## src/rtl/op_arbiter.sv

```systemverilog
// op_arbiter: round-robin arbiter that hands the shared add/shr units to one
// requester at a time, steers that requester's operands onto the shared
// operand buses, and forces a release if the owner never reports done.
module op_arbiter #(
  parameter int NREQ    = 4,
  parameter int TIMEOUT = 1023
) (
  input  logic                 clk,
  input  logic                 reset,
  input  logic [NREQ-1:0]      req,
  input  logic [NREQ-1:0]      done_in,
  output logic [NREQ-1:0]      start_out,
  output logic [NREQ-1:0]      grant,
  output logic                 busy,
  output logic                 timeout_err,
  input  logic [16*NREQ-1:0]   add_a_req,
  input  logic [16*NREQ-1:0]   add_b_req,
  input  logic [16*NREQ-1:0]   shr_a_req,
  input  logic [16*NREQ-1:0]   shr_b_req,
  output logic [15:0]          add_a,
  output logic [15:0]          add_b,
  output logic [15:0]          shr_a,
  output logic [15:0]          shr_b,
  input  logic [15:0]          add_in,
  input  logic [15:0]          shr_in
);

  localparam int OW = $clog2(NREQ);

  typedef enum logic [1:0] {
    IDLE    = 2'd0,
    START   = 2'd1,
    BUSY    = 2'd2,
    RELEASE = 2'd3
  } state_t;

  state_t          state;
  state_t          state_next;
  logic [OW-1:0]   last_owner;
  logic [OW-1:0]   owner;
  logic [OW-1:0]   idx;
  logic [NREQ-1:0] win_onehot;
  logic            win_valid;
  logic [9:0]      wdog;
  logic            owner_done;
  logic            wdog_expire;
  logic            unused_results;

  // The unit results go straight back to the requesters outside this block.
  assign unused_results = ^{add_in, shr_in};

  // Only the current owner's done pulse counts; other bits are ignored.
  assign owner_done  = |(done_in & grant);
  assign wdog_expire = (wdog == 10'(TIMEOUT - 1));

  // Round-robin pick: scan from the requester after the last owner.
  always_comb begin
    win_valid  = 1'b0;
    win_onehot = '0;
    idx        = '0;
    for (int i = 0; i < NREQ; i++) begin
      idx = OW'((int'(last_owner) + 1 + i) % NREQ);
      if (!win_valid && req[idx]) begin
        win_valid       = 1'b1;
        win_onehot[idx] = 1'b1;
      end
    end
  end

  // Encode the one-hot grant into an index for the round-robin pointer.
  always_comb begin
    owner = '0;
    for (int i = 0; i < NREQ; i++) begin
      if (grant[i]) owner = OW'(i);
    end
  end

  // State register.
  always_ff @(posedge clk or negedge reset) begin
    if (!reset) state <= IDLE;
    else        state <= state_next;
  end

  // Next-state logic; RELEASE always returns to IDLE to force a gap between owners.
  always_comb begin
    state_next = state;
    case (state)
      IDLE:    if (win_valid) state_next = START;
      START:   state_next = BUSY;
      BUSY:    if (owner_done || wdog_expire) state_next = RELEASE;
      RELEASE: state_next = IDLE;
      default: state_next = IDLE;
    endcase
  end

  // Grant, watchdog, timeout pulse and round-robin pointer registers.
  always_ff @(posedge clk or negedge reset) begin
    if (!reset) begin
      grant       <= '0;
      wdog        <= '0;
      timeout_err <= 1'b0;
      last_owner  <= OW'(NREQ - 1);
    end else begin
      timeout_err <= 1'b0;
      case (state)
        IDLE: begin
          if (win_valid) grant <= win_onehot;
        end
        START: begin
          wdog <= '0;
        end
        BUSY: begin
          if (!owner_done) begin
            if (wdog != 10'(TIMEOUT)) wdog <= wdog + 10'd1;
            if (wdog_expire) timeout_err <= 1'b1;
          end
        end
        RELEASE: begin
          last_owner <= owner;
          grant      <= '0;
        end
        default: ;
      endcase
    end
  end

  // Start pulse lasts exactly the START cycle; busy follows the held grant.
  always_comb begin
    start_out = (state == START) ? grant : '0;
    busy      = |grant;
  end

  // Operand mux driven from the registered one-hot grant; all zero when idle.
  always_comb begin
    add_a = '0;
    add_b = '0;
    shr_a = '0;
    shr_b = '0;
    for (int k = 0; k < NREQ; k++) begin
      if (grant[k]) begin
        add_a = add_a | add_a_req[16*k +: 16];
        add_b = add_b | add_b_req[16*k +: 16];
        shr_a = shr_a | shr_a_req[16*k +: 16];
        shr_b = shr_b | shr_b_req[16*k +: 16];
      end
    end
  end

endmodule

```

## config.mk

```make
export PLATFORM = ihp-sg13g2
export DESIGN_NAME = op_arbiter
export DESIGN_NICKNAME = d
export VERILOG_FILES = /design/src/rtl/op_arbiter.sv
export SDC_FILE = /design/constraint.sdc
export NUM_CORES = 1
export LEC_CHECK = 0
export BUFFER_PORTS_ARGS = -buffer_cell sg13g2_buf_2
export CAP_MARGIN = 20
export CORE_MARGIN = 30
export CORE_UTILIZATION = 30
export CTS_BUF_LIST = sg13g2_buf_16
export DETAILED_ROUTE_END_ITERATION = 16
export PLACE_DENSITY_LB_ADDON = 0.1
export SLEW_MARGIN = 20
export SYNTH_ARGS = -nofsm -noshare
export SYNTH_HDL_FRONTEND = slang
export SYNTH_SLANG_ARGS = --single-unit
```

## constraint.sdc

```tcl
create_clock -name clk -period 2.5 [get_ports clk]
set_input_delay 0.25 -clock clk [delete_from_list [all_inputs] [get_ports clk]]
set_output_delay 0.25 -clock clk [all_outputs]
set_load 0.01 [all_outputs]
```

==> results of run 1 <==
## Yosys cell counts (all sizes together)
library cell,number
nor3,5
and4,2
nor4,1
a21o,3
nand4,3
nand3,8
or2,1
nor2b,8
inv,8
or4,2
nand2b,2
nand3b,2
or3,1
dfrbpq,19
and2,5
a21oi,10
o21ai,17
nor2,8
a221oi,1
nand2,76
buf,37
a22oi,132
mux2,2
and3,3
## registers in the layout, indices dropped and copies added, names as in the netlist
name	flops
wdog	10
grant	4
last_owner	2
state	2
timeout_err	1
## cell type report
class                      count  area share (%)
clock buffer                   5            3.04
clock inverter                 1          0.0729
inverter                       8           0.583
multi-input combinational    292            37.8
sequential                    19            12.5
timing repair buffer         389            46.1
## metal layers
metal	GRT usage [%]	vias to the layer above	part of all wire (%)
Metal2	27.6	2097	47
Metal3	18.0	237	46
Metal4	0.711	4	6.6
Metal1	-	2097	-
Metal5	0	-	0.035
## critical path, stage by stage (launching register included)
cell and delay [ns]:
dfrbpq_1 0.22, buf_1 0.16, buf_1 0.15, buf_1 0.15, buf_1 0.17, buf_1 0.17
a22oi_1 0.09, nand2_1 0.07, buf_2 0.09
## power by group through the flow
stage                     Clock, W  Combinational [W]  Sequential (W)
final                     0.000387            0.00162        0.000569
after floorplan                  0           0.000826        0.000551
after CTS                 0.000392            0.00162        0.000570
after global routing      0.000404            0.00176        0.000580
after detailed placement         0            0.00161        0.000573
after global placement           0            0.00159        0.000569
## worst paths after layout
check                              endpoint  slack, ns  cells past startpoint
worst max register to register      wdog[3]       1.04                      6
worst max-delay path              add_a[15]       0.84                      8
min in group asynchronous           wdog[3]       0.31                      1
worst min register to register      wdog[9]       0.30                      2
max in group asynchronous       timeout_err       1.89                      2
worst min-delay path                wdog[9]       0.30                      2
## logic make-up after synthesis
group	synth area share (%)
simple gates	25.6
compound gates	42.2
flops	22.7
buf+inv	8.59
mux	0.885
## metrics by stage
stage          hold WS, ns  power (W)  std cells  setup slack (ns)  util, %
2_1_floorplan        0.270    0.00138        356              1.40        -
3_3_place_gp         0.285    0.00216        708             0.958     54.7
3_5_place_dp         0.288    0.00218        708             0.934     54.7
4_1_cts              0.299    0.00258        714             0.784     56.4
5_1_grt              0.316    0.00274        714             0.661     56.4
6_report             0.299    0.00258        714             0.839     56.4
==> summary.txt, run 1 <==
Outcome
  • Outcome: finished, final reports clean

Routing
  • Total iterations of the first detailed-routing run: 4
  • Vias: between 4000 and 5000
  • Routed wl Metal3: 13000 um
  • Wire length per cell: between 30 and 40 um
  • Antenna viol nets, final: 0
  • Routed Metal4 length: approximately 1900 um
  • Drt drc: 0
  • Final WL: ~28000 um
  • Vias per inst: around 6.2
  • Iteration-0 DRC Markers: around 310
  • Wl on Metal2: ~13000 um

Final layout
  • Fin area: roughly 0.0075 mm^2
  • Fraction of layout instances using a drive strength above 1: about half
  • Most common cell after layout, fill and taps aside: buf_2
  • Most frequent cells in the layout: buf_2 (339), a22oi_1 (132), nand2_1 (76)
  • Register area: just over 900 um^2
  • Nets: 1013
  • Footprint of the multi-input gates: 0.00282 mm^2
  • ANT cells: 0
  • Area delta synth->final: 81.9%
  • Fill cell count: between 800 and 900

GRT
  • Grt ovf: 0
  • Global-route wire length before repair: around 37000 um
  • Overall routing resource usage: a little under an eighth
  • Initial antenna violation count: 0
  • Vias in the first global route: between 4000 and 5000
  • Largest net degree at the start of global routing: 9

Power
  • Pint: about 0.0015 W
  • Static leakage: 409 nW
  • Sw Ratio: 42.2%
  • Clock share of power: about 15%
  • Worst vdd ir: 4.83 mV
  • Gate power share: 62.9%
  • Pwr dens: roughly 340 mW/mm^2
  • Net Sw Power: around 0.0011 W
  • Flop pwr share: between 20% and 30%

Yosys
  • Sequential fraction of the synthesis area: between 20 and 25%
  • Post-Syn Area: 0.00410 mm^2
  • Yosys stat area: ~0.0041 mm^2
  • Largest cells by area after synthesis: a22oi_1 (35%), dfrbpq_1 (23%), nand2_1 (13%)
  • Netlist cell types: 27
  • Syn avg cell area: 11.5 um^2
  • Synth Net Count: 654
  • Mapped Cells: 356
  • Top-area cell type share of the netlist area: between 30% and 40%
  • Cell taking the most area after synthesis: a22oi_1
  • Count of state elements after synthesis: 19
  • Syn. warnings: 1

Clocking
  • Root Driver: buf_16
  • H-tree levels: 2
  • Post-CTS setup buffers: 0
  • Hold buffers post-CTS: 0
  • Worst skew pair latency: 0.13 ns
  • Sink Count: 19
  • CTS resizes: 0
  • CTS clk-pin slew, worst paths: 0.02 ns
  • CTS Buf Count: 5
  • Clock Path Buffers: 2
  • CTS tree: built

STA
  • RSZ-0062 raised after global routing: false
  • Max-fanout violation count: 0
  • Max Slew Vio Count: 0
  • Sum Neg Setup Slack: 0 ns
  • Final setup violating endpoints: 0
  • Relative slew slack: between 80% and 90%
  • Hold Fails Final Rpt: 0
  • Fmax: about 0.60 GHz
  • Tightest Pin Transition: between 0.2 and 0.3 ns
  • Part of the cycle the worst path needs: 66.4%
  • Crit path time final: 1.66 ns
  • Clock skew: ~0.0011 ns

Worst setup path
  • Worst-path fanout max: 7
  • CP Launch Type: register
  • Worst EP arrival: between 1 and 1.5 ns
  • Crit path required time: between 2 and 2.5 ns
  • Crit. End Element: output pin
  • FF-to-FF Start: wdog[4]
  • CP startpoint: grant[0]
  • WS Path Type: register to output pin

Hold path
  • Hold crit path type: register to register
  • Worst Min Path Start: wdog[9]

Floorplanning
  • Initial Util: 31.0%
  • DIE HEIGHT: between 150 and 200 um
  • N_taps: 0
  • Die Wd: roughly 180 um
  • IO Pins: about 370
  • Core Area: between 0.01 and 0.015 mm^2
  • Row Count: 30
  • Die area: 0.0313 mm^2

Job
  • Maxcap violations: 0

Place
  • DP HPWL: approximately 26000 um
  • IO buf count: between 300 and 400
  • Placed instance area: about 0.0072 mm^2
  • Global placer's final weighted congestion: between 0.7 and 0.8
No activity file was read; power rests on OpenSTA's default activity.
==> run 2: changes to the inputs <==
==> constraint.sdc (replaced) <==
create_clock -name clk -period 1.3 [get_ports clk]
set_input_delay 0.13 -clock clk [delete_from_list [all_inputs] [get_ports clk]]
set_output_delay 0.13 -clock clk [all_outputs]
set_load 0.01 [all_outputs]
==> run 2 against run 1 <==
  * First-iteration DRC count increased by 6.1%
  * Register-to-register slack worse by 0.91 ns
  * Critical endpoint is now add_a[0]
  * Critical path type unchanged
  * Count of clock-buffer cells in the layout did not move
  * Combinational power up 98%
  * Highest routed layer unchanged
  * Non-clock buffer count up 8
  * Largest cell class unchanged
  * Sequential cell count unchanged
  * Critical path depth is 2 lower
  * Design area is 1.1% higher
  * Core utilization up 0.64 points
  * Die area unchanged
==> summary.txt, run 2 (synthesized netlist as in run 1, its figures left out) <==
Outcome
  • Outcome: finished, final reports clean (unchanged)

Worst setup path
  • CP Cell Sequence: buf_2, buf_1, buf_2, a22oi_1, nand2_1, buf_2 (was buf_1, buf_1, buf_1, buf_1, buf_1, a22oi_1, nand2_1, buf_2)
  • WS Path Type: register to output pin (unchanged)
  • Most frequent CP cell: buf_2 (was buf_1)
  • FF-to-FF Start: grant[0] (was wdog[4])
  • Crit path required time: 1.17 ns (was 2.25 ns)
  • R2R Setup Slk: 0.13 ns (was 1.04 ns)
  • Highest-delay cell along the critical path: dfrbpq_1 (unchanged)
  • R2R depth: 6 (unchanged)
  • Worst-path fanout max: 8 (was 7)
  • Worst R2R End: wdog[4] (was wdog[3])
  • Worst EP arrival: 1.05 ns (was 1.41 ns)
  • CP Launch Type: register (unchanged)
  • Max stage delay on crit path: 0.23 ns (was 0.22 ns)
  • Crit. End Element: output pin (unchanged)

Clocking
  • Sink Count: 19 (unchanged)
  • CTS tree: built (unchanged)
  • Clock Path Buffers: 2 (unchanged)
  • CTS Buf Count: 5 (unchanged)
  • Hold buffers post-CTS: 0 (unchanged)
  • H-tree levels: 2 (unchanged)
  • CTS clk-pin slew, worst paths: 0.02 ns (about the same)
  • Root Driver: buf_16 (unchanged)
  • Worst skew pair latency: 0.13 ns (about the same)

Final layout
  • Footprint of the multi-input gates: 0.00282 mm^2 (unchanged)
  • Most common cell after layout, fill and taps aside: buf_2 (unchanged)
  • Area delta synth->final: 84.0% (was 81.9%)
  • Biggest regs: wdog x10, grant x4 (unchanged)
  • ANT cells: 0 (unchanged)
  • Biggest register: wdog (unchanged)
  • Register area: 933 um^2 (was 931 um^2)
  • Nets: 1021 (was 1013)
  • Post-layout util: 57.1% (was 56.4%)
  • Number of flip-flops under the largest register name: 10 (unchanged)
  • Most frequent cells in the layout: buf_2 (353), a22oi_1 (132), nand2_1 (76) (was buf_2 (339), a22oi_1 (132), nand2_1 (76))
  • Fill cell count: 819 (was 817)
  • Fraction of layout instances using a drive strength above 1: 49.7% (was 48.2%)

GRT
  • Global-route wire length before repair: 37600 um (was 36800 um)
  • Grt ovf: 0 (unchanged)
  • Largest net degree at the start of global routing: 9 (unchanged)
  • Initial antenna violation count: 0 (unchanged)
  • Vias in the first global route: 4129 (was 4008)
  • Overall routing resource usage: 11.5% (was 11.3%)

Floorplanning
  • Row Count: 30 (unchanged)
  • IO Pins: 372 (unchanged)
  • Initial Util: 31.0% (unchanged)
  • DIE HEIGHT: 177 um (unchanged)
  • Core Area: 0.0132 mm^2 (unchanged)
  • N_taps: 0 (unchanged)
  • Die Wd: 177 um (unchanged)
  • Die area: 0.0313 mm^2 (unchanged)

STA
  • Clock skew: 0.000837 ns (was 0.00109 ns)
  • Max Slew Vio Count: 0 (unchanged)
  • Max-fanout violation count: 0 (unchanged)
  • Fmax: about 0.85 GHz
  • Final setup violating endpoints: 0 (unchanged)
  • Tightest Pin Transition: 0.272 ns (was 0.294 ns)
  • Hold Fails Final Rpt: 0 (unchanged)
  • Part of the cycle the worst path needs: 90.8%
  • Crit path time final: roughly 1.2 ns
  • Sum Neg Setup Slack: 0 ns (unchanged)
  • Relative slew slack: 89.2% (was 88.3%)

Routing
  • Drt drc: 0 (unchanged)
  • Total iterations of the first detailed-routing run: 5 (was 4)
  • Antenna viol nets, final: 0 (unchanged)
  • Wire length per cell: 39.4 um (was 39.6 um)
  • Wl on Metal2: 13400 um (about the same)
  • Routed wl Metal3: 13000 um (about the same)
  • Routed Metal4 length: 1990 um (was 1880 um)
  • Iteration-0 DRC Markers: 331 (was 312)
  • Vias: 4476 (was 4435)
  • Vias per inst: 6.20 (was 6.21)
  • Final WL: 28400 um (was 28200 um)

Place
  • DP HPWL: 25900 um (was 25800 um)
  • IO buf count: 339 (unchanged)
  • Global placer's final weighted congestion: 0.707 (was 0.722)

Power
  • Sw Ratio: 42.1% (was 42.2%)
  • Net Sw Power: 0.00211 W (was 0.00109 W)
  • Flop pwr share: 21.4% (was 22.1%)
  • Worst vdd ir: 11.3 mV (was 4.83 mV)
  • Static leakage: 405 nW (was 409 nW)
  • Gate power share: 63.7% (was 62.9%)
  • Pint: 0.00291 W (was 0.00149 W)
  • Clock share of power: 14.9% (was 15.0%)
  • Pwr dens: 665 mW/mm^2 (was 345 mW/mm^2)

Job
  • Maxcap violations: 0 (unchanged)

Hold path
  • Hold crit path type: input pin to async pin (was register to register)
## run 2: cell types whose count changed in the layout (fill, tap and decap cells not counted), sizes merged
cell  before  now
buf      394  402
## run 2: stage by stage
step	power, W	instance area [um^2]	cells	setup slack [ns]	hold WS, ns
after detailed placement	0.00424	7290	715	0.0945	0.294
after global routing	0.00537	7550	722	-0.00403	0.191
final	0.00502	7550	722	0.120	0.194
after floorplan	0.00265	4100	356	0.200	0.227
after global placement	0.00420	7290	715	0.132	0.285
after CTS	0.00501	7520	721	0.00923	0.188
## run 2: area by class of cell
cell class / instances / area share, %
Clock buffer: 5 / 3.00
Clock inverter: 1 / 0.0721
Inverter: 8 / 0.577
Multi-Input combinational cell: 292 / 37.4
Sequential cell: 19 / 12.3
Timing Repair Buffer: 397 / 46.6
## run 2: worst max-delay path: cells and delay by family (launching register included)
family / cells / cell delay, ns
buf+inv: 4 / 0.53
flops: 1 / 0.23
compound gates: 1 / 0.09
simple gates: 1 / 0.06
## run 2: routing by layer
metal	vias up	GRT usage [%]	part of all wire, %
Metal1	2113	-	-
Metal2	2146	28.0	47
Metal3	211	18.1	46
Metal4	6	1.08	7.0
Metal5	-	0.0675	0.21
## run 2: what timing repair did
action	CTS	global route
cloned	0	0
pin swaps	0	2
setup endpoints to repair	12	39
setup buffers	0	1
resized for setup	3	11
## run 2: power by group through the flow
stage / logic, W / clock network (W) / registers [W]
floorplan: 0.00159 / 0 / 0.00106
global placement: 0.00312 / 0 / 0.00108
detailed placement: 0.00316 / 0 / 0.00108
CTS: 0.00317 / 0.000760 / 0.00108
global route: 0.00349 / 0.000782 / 0.00110
finish: 0.00320 / 0.000749 / 0.00108
## run 2: how the worst max path moves through the flow
stage,depth (start not counted),slack (ns),start,end
6_report,6,0.12,grant[0],add_a[0]
5_1_grt,6,-0.004,wdog[2],wdog[5]
4_1_cts,6,0.009,grant[0],shr_a[10]
3_5_place_dp,6,0.09,wdog[4],wdog[0]
3_3_place_gp,6,0.13,wdog[4],wdog[5]
2_1_floorplan,8,0.20,grant[0],wdog[4]
==> run 3: changes to the inputs <==
--- a/config.mk
+++ b/config.mk
@@ -5,13 +5,13 @@
 export SDC_FILE = /design/constraint.sdc
 export NUM_CORES = 1
 export LEC_CHECK = 0
-export BUFFER_PORTS_ARGS = -buffer_cell sg13g2_buf_2
+export BUFFER_PORTS_ARGS = -buffer_cell sg13g2_buf_4
 export CAP_MARGIN = 20
 export CORE_MARGIN = 30
 export CORE_UTILIZATION = 30
 export CTS_BUF_LIST = sg13g2_buf_16
 export DETAILED_ROUTE_END_ITERATION = 16
-export PLACE_DENSITY_LB_ADDON = 0.1
+export PLACE_DENSITY = 0.8
 export SLEW_MARGIN = 20
 export SYNTH_ARGS = -nofsm -noshare
 export SYNTH_HDL_FRONTEND = slang
==> run 3 against run 2 <==
  * Total power grew 15%
  * Global-route usage grew 1.3 points
  * Via count grew 0.29%
  * Largest cell class unchanged
==> summary.txt, run 3 (synthesized netlist as in run 1, its figures left out) <==
STA
  • Crit path time final: 1.22 ns (was 1.18 ns)
  • Hold WS: 0.217 ns (was 0.194 ns)
  • Fmax: 0.819 GHz (was 0.847 GHz)
  • Clock skew: 0.00113 ns (was 0.000837 ns)
  • Relative slew slack: 90.9% (was 89.2%)
  • Final setup violating endpoints: 0 (unchanged)
  • Part of the cycle the worst path needs: 93.9% (was 90.8%)
  • Max Slew Vio Count: 0 (unchanged)
  • Max-fanout violation count: 0 (unchanged)
  • Hold Fails Final Rpt: 0 (unchanged)
  • Tightest Pin Transition: 0.228 ns (was 0.272 ns)

Clocking
  • Sink Count: 19 (unchanged)
  • Clock Path Buffers: 2 (unchanged)
  • H-tree levels: 2 (unchanged)
  • Worst skew pair latency: 0.13 ns (about the same)
  • CTS Buf Count: 5 (unchanged)
  • Hold buffers post-CTS: 0 (unchanged)
  • CTS tree: built (unchanged)
  • CTS clk-pin slew, worst paths: 0.02 ns (about the same)
  • Root Driver: buf_16 (unchanged)

Hold path
  • Hold crit path type: input pin to async pin (unchanged)

Floorplanning
  • IO Pins: 372 (unchanged)
  • Row Count: 30 (unchanged)
  • N_taps: 0 (unchanged)
  • Die area: 0.0313 mm^2 (unchanged)
  • DIE HEIGHT: 177 um (unchanged)
  • Initial Util: 31.0% (unchanged)
  • Core Area: 0.0132 mm^2 (unchanged)
  • Die Wd: 177 um (unchanged)

GRT
  • Initial antenna violation count: 0 (unchanged)
  • Global-route wire length before repair: 41500 um (was 37600 um)
  • Largest net degree at the start of global routing: 9 (unchanged)
  • Overall routing resource usage: 12.9% (was 11.5%)
  • Grt ovf: 0 (unchanged)
  • Vias in the first global route: 4276 (was 4129)

Final layout
  • Fraction of layout instances using a drive strength above 1: 50.6% (was 49.7%)
  • Biggest register: wdog (unchanged)
  • Area delta synth->final: 130% (was 84.0%)
  • Number of flip-flops under the largest register name: 10 (unchanged)
  • Most frequent cells in the layout: buf_4 (339), a22oi_1 (132), nand2_1 (76) (was buf_2 (353), a22oi_1 (132), nand2_1 (76))
  • Biggest regs: wdog x10, grant x4 (unchanged)
  • Most common cell after layout, fill and taps aside: buf_4 (was buf_2)
  • ANT cells: 0 (unchanged)
  • Nets: 1024 (was 1021)

Routing
  • Iteration-0 DRC Markers: 349 (was 331)
  • Wire length per cell: 43.0 um (was 39.4 um)
  • Vias per inst: 6.19 (was 6.20)
  • Vias: 4489 (was 4476)
  • Drt drc: 0 (unchanged)
  • Antenna viol nets, final: 0 (unchanged)
  • Final WL: 31200 um (was 28400 um)
  • Total iterations of the first detailed-routing run: 5 (unchanged)

Worst setup path
  • CP Launch Type: register (unchanged)
  • Max stage delay on crit path: 0.23 ns (about the same)
  • Worst-path fanout max: 5 (was 8)
  • Worst EP arrival: 1.24 ns (was 1.05 ns)
  • WS Path Type: register to register (was register to output pin)
  • Highest-delay cell along the critical path: o21ai_1 (was dfrbpq_1)
  • Crit. End Element: register (was output pin)
  • Crit path required time: 1.32 ns (was 1.17 ns)
  • CP Cell Sequence: and4_1, nand3_1, o21ai_1, mux2_1, a21o_1 (was buf_2, buf_1, buf_2, a22oi_1, nand2_1, buf_2)

Power
  • Tot Pwr: 0.00579 W (was 0.00502 W)
  • Static leakage: 344 nW (was 405 nW)
  • Pwr dens: 613 mW/mm^2 (was 665 mW/mm^2)
  • Worst vdd ir: 11.0 mV (was 11.3 mV)

Place
  • Global placer's final weighted congestion: 0.729 (was 0.707)
  • DP HPWL: 28600 um (was 25900 um)
  • IO buf count: 339 (unchanged)

Job
  • Maxcap violations: 0 (unchanged)

Outcome
  • Outcome: finished, final reports clean (unchanged)
run 3: worst paths after layout:
check | from | to | slack [ns] | cells past startpoint
max in group asynchronous | reset | wdog[8] | 0.83 | 2
max | wdog[2] | wdog[3] | 0.08 | 5
min | reset | wdog[1] | 0.22 | 1
min reg2reg | wdog[9] | wdog[9] | 0.29 | 2
max reg2reg | wdog[2] | wdog[3] | 0.08 | 5
min in group clk | req[0] | grant[0] | 0.28 | 5
run 3: cell type report:
type / count / area [um^2]
sequential: 19 / 933
fill: 651 / 3790
timing repair buffer: 400 / 5400
multi-input combinational: 292 / 2830
inverter: 8 / 43.5
clock inverter: 1 / 5.44
clock buffer: 5 / 227
run 3: metal layers:
layer	wire [um]	GRT usage, %
Metal2	15300	32.5
Metal3	13900	19.8
Metal4	1920	0.626
Metal5	8	0
run 3: power by group:
group	total [W]	internal [W]	switching (W)
clock network	0.000762	0.000561	0.000200
logic	0.00394	0.00197	0.00197
registers	0.00108	0.000987	0.0000918
run 3: critical path, delay by kind of cell, from the launching register on:
family	cells	cell delay, ns
AO/OA/AOI/OAI	2	0.36
AND/OR/NAND/NOR	2	0.31
flip-flops	1	0.21
multiplexers	1	0.22
run 3: through the flow:
| step | util [%] | cell area, um^2 | std cells | worst slack (ns) | setup TNS (ns) |
|---|---|---|---|---|---|
| after detailed placement | 69.1 | 9150 | 717 | 0.0953 | 0 |
| final | 71.3 | 9430 | 725 | 0.0791 | 0 |
| after global placement | 69.1 | 9150 | 717 | 0.118 | 0 |
| after global routing | 71.3 | 9430 | 725 | -0.000920 | -0.000920 |
| after CTS | 70.9 | 9380 | 723 | 0.00715 | 0 |
| after floorplan | - | 4100 | 356 | 0.200 | 0 |
run 3: timing repair:
item / 4_1_cts / 5_1_grt
setup buffers: 0 / 2
pin swaps: 0 / 3
resized for setup: 3 / 19
setup endpoints to repair: 21 / 59
